===== src/rtl/sub_fp_pipe.sv =====
// sub_fp_pipe: three-stage pipelined fixed-point A-B with truncation, saturation and a saturation counter
module sub_fp_pipe #(
    parameter int NB_IN_A  = 16,
    parameter int NBF_IN_A = 14,
    parameter int NB_IN_B  = 12,
    parameter int NBF_IN_B = 11,
    parameter int NB_OUT   = 11,
    parameter int NBF_OUT  = 10,
    localparam int NBI_A  = NB_IN_A - NBF_IN_A,
    localparam int NBI_B  = NB_IN_B - NBF_IN_B,
    localparam int NBI_FR = (NBI_A > NBI_B ? NBI_A : NBI_B) + 1,
    localparam int NBF_FR = NBF_IN_A > NBF_IN_B ? NBF_IN_A : NBF_IN_B,
    localparam int NB_FR  = NBI_FR + NBF_FR
) (
    input  logic              i_clock,
    input  logic              i_reset,
    input  logic [NB_IN_A-1:0] i_A,
    input  logic [NB_IN_B-1:0] i_B,
    input  logic              i_valid,
    output logic              o_ready,
    output logic [NB_FR-1:0]  o_diff_fr,
    output logic [NB_OUT-1:0] o_diff,
    output logic              o_sat,
    output logic              o_valid,
    input  logic              i_ready,
    input  logic              i_clear_cnt,
    output logic [7:0]        o_sat_count
);
    localparam int NBI_OUT = NB_OUT - NBF_OUT;
    localparam int NB_TR   = NB_FR - (NBF_FR - NBF_OUT);
    localparam int NSAT    = NBI_FR - NBI_OUT + 1;

    logic [NB_FR-1:0]  a_ext, b_ext, s1_a, s1_b, s2_d;
    logic [NB_TR-1:0]  tr;
    logic [NSAT-1:0]   top;
    logic [NB_OUT-1:0] q;
    logic              v1, v2, en, fit;

    assign en      = i_ready | ~o_valid;
    assign o_ready = en;
    assign a_ext   = NB_FR'({{(NBI_FR-NBI_A){i_A[NB_IN_A-1]}}, i_A}) << (NBF_FR - NBF_IN_A);
    assign b_ext   = NB_FR'({{(NBI_FR-NBI_B){i_B[NB_IN_B-1]}}, i_B}) << (NBF_FR - NBF_IN_B);
    assign tr      = s2_d[NB_FR-1 -: NB_TR];
    assign top     = tr[NB_TR-1 -: NSAT];
    assign fit     = &top | ~|top;
    assign q       = fit ? tr[NB_OUT-1:0] : {tr[NB_TR-1], {(NB_OUT-1){~tr[NB_TR-1]}}};

    // three pipeline stages that advance together only when the output side can move
    always_ff @(posedge i_clock or posedge i_reset) begin
        if (i_reset) begin
            v1        <= 1'b0;
            v2        <= 1'b0;
            o_valid   <= 1'b0;
            s1_a      <= '0;
            s1_b      <= '0;
            s2_d      <= '0;
            o_diff_fr <= '0;
            o_diff    <= '0;
            o_sat     <= 1'b0;
        end else if (en) begin
            v1        <= i_valid;
            s1_a      <= a_ext;
            s1_b      <= b_ext;
            v2        <= v1;
            s2_d      <= s1_a - s1_b;
            o_valid   <= v2;
            o_diff_fr <= s2_d;
            o_diff    <= q;
            o_sat     <= ~fit;
        end
    end

    // saturating count of accepted saturated beats; clear wins over increment
    always_ff @(posedge i_clock or posedge i_reset) begin
        if (i_reset)
            o_sat_count <= '0;
        else if (i_clear_cnt)
            o_sat_count <= '0;
        else if (o_valid & i_ready & o_sat & ~&o_sat_count)
            o_sat_count <= o_sat_count + 8'd1;
    end
endmodule


===== config.mk =====
export PLATFORM = asap7
export DESIGN_NAME = sub_fp_pipe
export DESIGN_NICKNAME = d
export VERILOG_FILES = /design/src/rtl/sub_fp_pipe.sv
export SDC_FILE = /design/constraint.sdc
export NUM_CORES = 1
export LEC_CHECK = 0
export ABC_AREA = 1
export BUFFER_PORTS_ARGS = -buffer_cell BUFx2_ASAP7_75t_R
export CAP_MARGIN = 20
export CORE_MARGIN = 2
export CORE_UTILIZATION = 60
export CORNER = TC
export DETAILED_ROUTE_END_ITERATION = 12
export GPL_TIMING_DRIVEN = 1
export PLACE_DENSITY_LB_ADDON = 0.1
export SYNTH_ARGS = -nofsm -noshare
export SYNTH_HDL_FRONTEND = slang
export SYNTH_SLANG_ARGS = --single-unit

===== constraint.sdc =====
# times in ps, capacitances in fF
create_clock -name i_clock -period 690 [get_ports i_clock]
set_input_delay 34.5 -clock i_clock [delete_from_list [all_inputs] [get_ports i_clock]]
set_output_delay 34.5 -clock i_clock [all_outputs]
set_load 0.5 [all_outputs]

==> impl_metrics.toml, run 1 <==
[grt]
grt_max_degree = 71
grt_usage_pct = 6.97
grt-ovfl-total = 0
grt_pass1_vias = 4058
grt_pass1_wl_mm = 1.86

[timing]
slew_headroom_pct = 37.3
rsz0062_at_grt = "false"
max_clock_freq_mhz = 2540
min_period_ps = 394
fin_skew_ps = 6.70
layout_setup_ws_ps = 296
tightest_slew_ps = 201
finalCritPeriodShare_pct = 57.1
setup_viol = 0
final.setup.tns_ps = 0
hold_viol = 0
maxSlewViolCount = 0

[synth]
syn-mean-instance-area_um2 = 0.147
synth_most_common_cell = "DFFASRHQNx1"
synth_area_um2 = 62.5
ys.flop_type = "DFFASRHQNx1"
ys_warn_count = 1
netlist_instances = 426
synth_common_cells = "84 x DFFASRHQNx1, 66 x AO21x1, 65 x INVx1"
synthArstFlopShare_pct = 100
synth_cell_types = 33
yosys-top-cells-area = "DFFASRHQNx1 51%, AO21x1 9.2%, NOR2x1 7.0%, INVx1 4.5%, OAI21x1 4.1%"
netlist.top_cell.by_area = "DFFASRHQNx1"
yosysSeqAreaShare_pct = 50.9
yosysTopAreaCellShare_pct = 50.9
ys_ff_latch = 84

[critical_path]
cp_max_fo = 42
path_buf_inv = 3
worst-setup-path-type = "reg -> out"
slowest_delay_ps = 83
cp.required_ps = 656
critPathSlowestCell = "DFFASRHQNx1"
start_kind = "flop"
cp_top_family = "buffers and inverters"
worstSetupEndpointType = "output port"
cp.arrival_ps = 360
cp_cell_sequence = "NOR2x1 -> INVx2 -> BUFx3 -> BUFx2"

[drt]
m2_length_um = 415
detail_route.wl_per_cell_um = 1.52
drt_first_iter_violations = 153
totalWireLength_mm = 1.10
m4_length_um = 92
top_layer_used = "M5"
wl_m3_um = 548
postRouteAntennaNets = 0
route.detailed.drc = 0
avgViaCountPerCell = 5.90
vias = 4251
dr.pass1.iters = 3

[pwr]
switchingPower_mw = 0.234
finalPower_mw = 0.617
irDropWorstVdd_mv = 3.49
p_clk_share_pct = 13.7
p_leak_nw = 49.4
p_per_area_mw_per_mm2 = 7790
power.share.switching_pct = 37.9
seqPwrFrac_pct = 39.7
power_frac_comb_pct = 46.7
internal_power_mw = 0.383

[floorplan]
top_level_ports = 72
rows = 37
die_area_um2 = 202
core_area_um2 = 101
start_util_pct = 61.6
die_w_um = 14.2
dieHeight_um = 14.2

[status]
status = "complete, no violations"

[cts]
cts_sinks = 84
htreeDepth = 3
worstSkewPairLatency_ps = 66
cts_buffers = 9
ctsLongestPathBuffers = 2
cts.clk_slew.worst_paths_ps = 42
cts_tree = "done"
post-cts-setup-buffers = 0
cts-root-buf = "BUFx2"

[layout]
diodes = 0
drive_gt1_share_pct = 33.3
final_nets = 676
areaGrowthSynthToFinish_pct = 26.6

[placement]
dp_slack_ps = 333
hpwlAfterDp_um = 810
io_buffer_count = 71
gp_congestion = 0.548

[flow_run]
max_cap_viol_count = 0

[worst_hold_path]
hold_path_class = "in -> reg"
-- path summary, 6_finish.rpt --
check / startpoint / end / slack (ps) / cells after the start
max: o_valid / o_ready / 296 / 4
min: i_clear_cnt / o_sat_count[4] / 7 / 4
min reg2reg: s2_d[0] / s2_d[0] / 55 / 1
max in group asynchronous: i_reset / s1_a[14] / 569 / 5
min in group asynchronous: i_reset / o_diff_fr[5] / 16 / 4
max reg2reg: s1_a[3] / s2_d[15] / 327 / 11
-- worst reg2reg max path: cells and delay by family (launching register included) --
family,cells,stage delay (ps)
compound gates,5,90
flops,1,84
buf+inv,1,19
simple gates,3,83
fa+ha+maj,2,70
-- final cells by class --
class | count | area, um^2
Clock buffer | 12 | 1.27
Clock inverter | 4 | 0.335
Multi-Input combinational cell | 253 | 26.1
Tie cell | 84 | 3.67
Sequential cell | 84 | 31.8
Inverter | 71 | 3.27
Timing Repair Buffer | 138 | 10.5
Tap cell | 74 | 2.16
Fill cell | 478 | 22.3
-- cell usage in the layout, fill, tap and decap left out, types with 2 or more instances in the layout --
cell type | Yosys | routed
NOR2x1 | 50 | 50
AO21x1 | 66 | 66
INVx2 | 3 | 5
AOI21x1 | 17 | 17
AND3x1 | 5 | 5
NAND2x1 | 17 | 17
TIEHIx1 | 1 | 84
AOI22x1 | 4 | 4
OAI21x1 | 22 | 22
OR3x1 | 2 | 2
BUFx10 | 0 | 3
XOR2x2 | 9 | 9
INVx1 | 65 | 63
OA21x2 | 4 | 4
NOR2x2 | 3 | 3
INVx4 | 0 | 3
AND2x2 | 25 | 25
XNOR2x2 | 3 | 3
BUFx3 | 3 | 3
FAx1 | 2 | 2
NAND2x2 | 2 | 2
INVx3 | 3 | 4
DFFASRHQNx1 | 84 | 84
AO221x1 | 10 | 10
BUFx2 | 14 | 143
XNOR2x1 | 2 | 2
OA211x2 | 2 | 2
-- stage by stage --
step / util (%) / hold WS, ps / cell area [um^2] / instances
floorplan: - / 29.1 / 66.1 / 509
global placement: 71.5 / 56.9 / 72.5 / 640
detailed placement: 71.9 / 57.8 / 72.9 / 641
CTS: 77.9 / 3.36 / 79.0 / 718
global route: 78.0 / 3.30 / 79.1 / 720
finish: 78.0 / 6.86 / 79.1 / 720
-- routing by layer --
metal	up-vias	global-route usage (%)
M7	-	0
M6	0	0
M5	0	2.28
M4	44	1.73
M3	222	14.4
M2	2289	15.6
M1	1696	-
-- timing repair --
item                       in CTS  in global routing
hold buffers                   61                  2
setup endpoints to repair       0                  0
hold endpoints to repair       35                  7
resized for setup               0                  0
-- power groups by stage --
stage / combinational (mW) / clock, mW / sequential (mW)
2_1_floorplan: 0.234 / 0 / 0.246
3_3_place_gp: 0.280 / 0 / 0.249
3_5_place_dp: 0.284 / 0 / 0.250
4_1_cts: 0.291 / 0.0850 / 0.245
5_1_grt: 0.307 / 0.0896 / 0.248
6_report: 0.288 / 0.0844 / 0.245
-- state kept, by name (all words and copies together), names as in the netlist --
register / cells
s1_b: 12
o_diff: 10
o_valid: 1
s1_a: 16
o_sat: 1
o_diff_fr: 17
o_sat_count: 8
s2_d: 17
v1: 1
v2: 1
-- kinds of logic after synthesis --
family                   Yosys count  share of synthesized area [%]
AO/OA/AOI/OAI                    127                           21.2
AND/OR/NAND/NOR                  108                           15.8
buffers and inverters             88                           7.23
flip-flops                        84                           50.9
XOR/XNOR                          15                           3.92
adder cells (fa/ha/maj)            3                          0.863
other                              1                         0.0700
No activity file was read; power rests on OpenSTA's default activity.
==> inputs of run 2 (changes only) <==
--- a/config.mk
+++ b/config.mk
@@ -9,7 +9,7 @@
 export BUFFER_PORTS_ARGS = -buffer_cell BUFx2_ASAP7_75t_R
 export CAP_MARGIN = 20
 export CORE_MARGIN = 2
-export CORE_UTILIZATION = 60
+export CORE_UTILIZATION = 52
 export CORNER = TC
 export DETAILED_ROUTE_END_ITERATION = 12
 export GPL_TIMING_DRIVEN = 1
==> constraint.sdc (replaced) <==
# times in ps, capacitances in fF
create_clock -name i_clock -period 360 [get_ports i_clock]
set_input_delay 18 -clock i_clock [delete_from_list [all_inputs] [get_ports i_clock]]
set_output_delay 18 -clock i_clock [all_outputs]
set_load 0.5 [all_outputs]
==> impl_metrics.toml, run 2 (synthesis results as in run 1) <==
[layout]
final_nets = 685
largest_registers = "o_diff_fr (17), s2_d (17), s1_a (16)"
fillers = 614
mostFrequentLayoutCell = "BUFx2"
layout_common_cells = "141 x BUFx2, 84 x DFFASRHQNx1, 84 x TIEHIx1, 66 x AO21x1, 63 x INVx1"
areaGrowthSynthToFinish_pct = 28.1
diodes = 0
drive_gt1_share_pct = 34.2

[critical_path]
cp.arrival_ps = 382
cp_top_family = "compound AO/OA/AOI/OAI gates"
crit-reg2reg-launch = "s1_b[3]"
cp.required_ps = 408
cp_cell_sequence = "INVx1 -> NAND2x1 -> INVx1 -> FAx1 -> NAND3x1 -> AOI21x1 -> AOI21x1 -> OAI21x1 -> AND2x2 -> OAI21x1 -> FAx1 -> AO21x1"
r2r_end = "s2_d[15]"
cp_max_fo = 4
path_buf_inv = 2
start_kind = "flop"
reg2reg_slack_ps = 25
reg2reg_depth = 12
worstSetupEndpointType = "flop"
worst-setup-path-type = "reg -> reg"
critPathSlowestCell = "DFFASRHQNx1"
slowest_delay_ps = 58

[pwr]
irDropWorstVdd_mv = 7.49
p_clk_share_pct = 15.0
power.share.switching_pct = 36.8
finalPower_mw = 1.21
p_per_area_mw_per_mm2 = 15100
internal_power_mw = 0.764
power_frac_comb_pct = 46.2
seqPwrFrac_pct = 38.7
p_leak_nw = 50.4
switchingPower_mw = 0.444

[floorplan]
dieHeight_um = 15.0
die_area_um2 = 224
top_level_ports = 72
die_w_um = 15.0
core_area_um2 = 118
start_util_pct = 53.1
rows = 40

[cts]
worstSkewPairLatency_ps = 65
cts_buffers = 9
ctsLongestPathBuffers = 2
post-cts-setup-buffers = 0
cts_resized = 0
htreeDepth = 3
cts_tree = "done"
cts-root-buf = "BUFx4"
cts_sinks = 84
cts.clk_slew.worst_paths_ps = 25

[drt]
m2_length_um = 454
wl_m3_um = 528
drt_first_iter_violations = 93
vias = 4285
m4_length_um = 81
avgViaCountPerCell = 5.83
totalWireLength_mm = 1.11
postRouteAntennaNets = 0
route.detailed.drc = 0
dr.pass1.iters = 4
detail_route.wl_per_cell_um = 1.51

[status]
status = "complete, no violations"

[timing]
fin_skew_ps = 4.48
final.setup.tns_ps = 0
maxSlewViolCount = 0
max_clock_freq_mhz = 2990
hold_viol = 0
tightest_slew_ps = 143
rsz0062_at_grt = "false"
setup_viol = 0
finalCritPeriodShare_pct = 92.9
slew_headroom_pct = 55.2
min_period_ps = 335

[grt]
grt-ovfl-total = 0
grt_pass1_wl_mm = 1.90
grt_usage_pct = 6.25
grt_max_degree = 71
grt_pass1_vias = 4127

[worst_hold_path]
hold-path-endpoint = "s1_b[12]"
holdPathStages = 4
min_from = "i_B[9]"
hold_path_class = "in -> reg"

[placement]
hpwlAfterDp_um = 814
gp_congestion = 0.531
io_buffer_count = 71

[flow_run]
max_cap_viol_count = 0
## run 2: changes by cell type in the layout (fill, tap and decap cells not counted), sizes merged
cell	change
INV	-2
BUF	+11
## run 2: metrics by stage
| stage | hold slack (ps) | worst slack [ps] | std cells | utilization (%) | cell area, um^2 |
|---|---|---|---|---|---|
| after floorplan | 12.6 | 21.5 | 509 | - | 66.1 |
| after global placement | 40.4 | 22.2 | 650 | 62.1 | 73.2 |
| after detailed placement | 40.5 | 18.2 | 650 | 62.1 | 73.2 |
| after CTS | 2.02 | 18.1 | 732 | 67.8 | 79.9 |
| after global routing | 0.147 | 6.61 | 735 | 68.0 | 80.1 |
| final | 4.40 | 25.5 | 735 | 68.0 | 80.1 |
## run 2: repair_timing
action,CTS,global route
endpoints found under the hold margin,71,3
hold buffers,66,3
endpoints found under the setup margin,0,1
## run 2: worst max-delay path by stage
stage / start / endpoint / slack (ps) / cells past startpoint
2_1_floorplan: s1_b[3] / s2_d[16] / 22 / 13
3_3_place_gp: s1_b[3] / s2_d[16] / 22 / 13
3_5_place_dp: s1_b[3] / s2_d[16] / 18 / 13
4_1_cts: s1_b[3] / s2_d[15] / 18 / 12
5_1_grt: s1_b[3] / s2_d[15] / 7 / 12
6_report: s1_b[3] / s2_d[15] / 25 / 12
## run 2: tightest hold or removal path, stage by stage
cell	delay, ps
BUFx2	15
BUFx2	17
BUFx2	17
AO21x1	19
## run 2: routing by layer
metal / share of wire (%) / track usage [%] / vias up
M5: 4.2 / 2.50 / 0
M3: 47 / 12.0 / 210
M4: 7.3 / 1.92 / 40
M1: - / - / 1712
M6: 0 / 0 / 0
M7: 0 / 0 / -
M2: 41 / 14.3 / 2323
## run 2: cell type report
type                            instances  area, um^2  area share (%)
Clock buffer                           14        1.72            2.15
Clock inverter                          2       0.175           0.218
Inverter                               71        3.27            4.08
Multi-Input combinational cell        253        26.1            32.6
Sequential cell                        84        31.8            39.7
Tap cell                               80        2.33            2.91
Tie cell                               84        3.67            4.59
Timing Repair Buffer                  147        11.0            13.7
## run 2: power by group through the flow
stage	combinational, mW	clock, mW	sequential, mW
after floorplan	0.448	0	0.472
after global placement	0.545	0	0.476
after detailed placement	0.551	0	0.478
after CTS	0.564	0.184	0.469
after global routing	0.597	0.193	0.475
final	0.558	0.181	0.468
==> inputs of run 3 (changes only) <==
--- a/config.mk
+++ b/config.mk
@@ -9,8 +9,9 @@
 export BUFFER_PORTS_ARGS = -buffer_cell BUFx2_ASAP7_75t_R
 export CAP_MARGIN = 20
 export CORE_MARGIN = 2
-export CORE_UTILIZATION = 52
+export CORE_UTILIZATION = 53
 export CORNER = TC
+export CTS_BUF_LIST = BUFx8_ASAP7_75t_R
 export DETAILED_ROUTE_END_ITERATION = 12
 export GPL_TIMING_DRIVEN = 1
 export PLACE_DENSITY_LB_ADDON = 0.1
==> impl_metrics.toml, run 3 (synthesis results as in run 1) <==
[status]
status = "complete, no violations"

[drt]
dr.pass1.iters = 4
totalWireLength_mm = 1.12
m2_length_um = 447
postRouteAntennaNets = 0
avgViaCountPerCell = 5.85
route.detailed.drc = 0
wl_m3_um = 529
top_layer_used = "M5"
drt_first_iter_violations = 116
m4_length_um = 91
vias = 4247
detail_route.wl_per_cell_um = 1.54

[grt]
grt_pass1_vias = 4003
grt-ovfl-total = 0
grt_pass1_wl_mm = 1.85
grt_usage_pct = 6.23
grt_max_degree = 71

[critical_path]
worst-setup-path-type = "reg -> reg"
cp.arrival_ps = 378
worstSetupEndpointType = "flop"
start_kind = "flop"
cp_max_fo = 4
cp.required_ps = 397

[layout]
final_nets = 678
diodes = 0
final_cells = 726
final_util_pct = 70.3
largest_registers = "o_diff_fr (17), s2_d (17), s1_a (16)"
drive_gt1_share_pct = 33.5
areaGrowthSynthToFinish_pct = 27.8
layout_common_cells = "133 x BUFx2, 84 x DFFASRHQNx1, 84 x TIEHIx1, 66 x AO21x1, 63 x INVx1"
mostFrequentLayoutCell = "BUFx2"

[cts]
htreeDepth = 3
ctsLongestPathBuffers = 2
worstSkewPairLatency_ps = 55
cts.clk_slew.worst_paths_ps = 19
cts_buffers = 9
cts-root-buf = "BUFx8"
post-cts-setup-buffers = 0
cts_tree = "done"
cts_sinks = 84

[worst_hold_path]
hold_path_class = "in -> reg"

[timing]
setup_viol = 0
fin_skew_ps = 3.73
tightest_slew_ps = 171
rsz0062_at_grt = "false"
min_period_ps = 340
max_clock_freq_mhz = 2940
final.setup.tns_ps = 0
slew_headroom_pct = 46.6
finalCritPeriodShare_pct = 94.6
maxSlewViolCount = 0
hold_viol = 0

[floorplan]
top_level_ports = 72
dieHeight_um = 14.9
die_w_um = 14.9
start_util_pct = 55.0
die_area_um2 = 221
core_area_um2 = 114
rows = 39

[pwr]
irDropWorstVdd_mv = 8.86
finalPower_mw = 1.23
p_per_area_mw_per_mm2 = 15400
p_leak_nw = 50.5

[placement]
io_buffer_count = 71
gp_congestion = 0.534
hpwlAfterDp_um = 812
dp_cells = 648

[flow_run]
max_cap_viol_count = 0
run 3: path summary, 6_finish.rpt:
kind / startpoint / slack, ps / end / cells after the start
setup / recovery: s1_b[3] / 20 / s2_d[15] / 12
hold / removal: i_clear_cnt / 9 / o_sat_count[4] / 4
setup reg to reg: s1_b[3] / 20 / s2_d[15] / 12
hold reg to reg: o_diff_fr[14] / 57 / o_diff_fr[14] / 1
max in group asynchronous: i_reset / 227 / v2 / 4
min in group asynchronous: i_reset / 13 / o_diff_fr[6] / 3
run 3: layer usage:
layer / vias up / global-route usage (%)
M5: 0 / 2.59
M6: 0 / 0
M2: 2290 / 14.4
M4: 45 / 1.80
M3: 213 / 11.8
M1: 1699 / -
M7: - / 0
run 3: report_power, final:
group	switching, mW	leakage [nW]	internal, mW
logic	0.283	33.0	0.272
registers	0.0669	14.5	0.403
clock network	0.108	2.89	0.0952
run 3: critical path: stages, from the launching register on:
cell and delay, ps:
DFFASRHQNx1 56, INVx1 24, NAND2x1 16, INVx1 15
FAx1 26, NAND3x1 32, AOI21x1 17, AOI21x1 20
OAI21x1 15, AND2x2 25, OAI21x1 16, FAx1 38
AO21x1 22
run 3: through the flow:
stage	hold WS, ps	setup slack (ps)	area (um^2)
6_report	9.24	19.6	79.9
3_5_place_dp	40.2	19.1	73.2
5_1_grt	7.97	2.82	79.9
2_1_floorplan	12.6	21.5	66.1
4_1_cts	0.149	19.3	79.8
3_3_place_gp	40.2	22.8	73.2
run 3: layout make-up:
class                           instances  area, um^2
Tie cell                               84        3.67
Multi-Input combinational cell        253        26.1
Inverter                               71        3.27
Clock buffer                            9        1.57
Sequential cell                        84        31.8
Clock inverter                          7       0.627
Timing Repair Buffer                  140        10.5
Fill cell                             630        33.8
Tap cell                               78        2.27
run 3: what timing repair did:
action / 4_1_cts / 5_1_grt
hold endpoints to repair: 43 / 2
setup endpoints to repair: 0 / 0
resized for setup: 0 / 0
hold buffers: 60 / 2
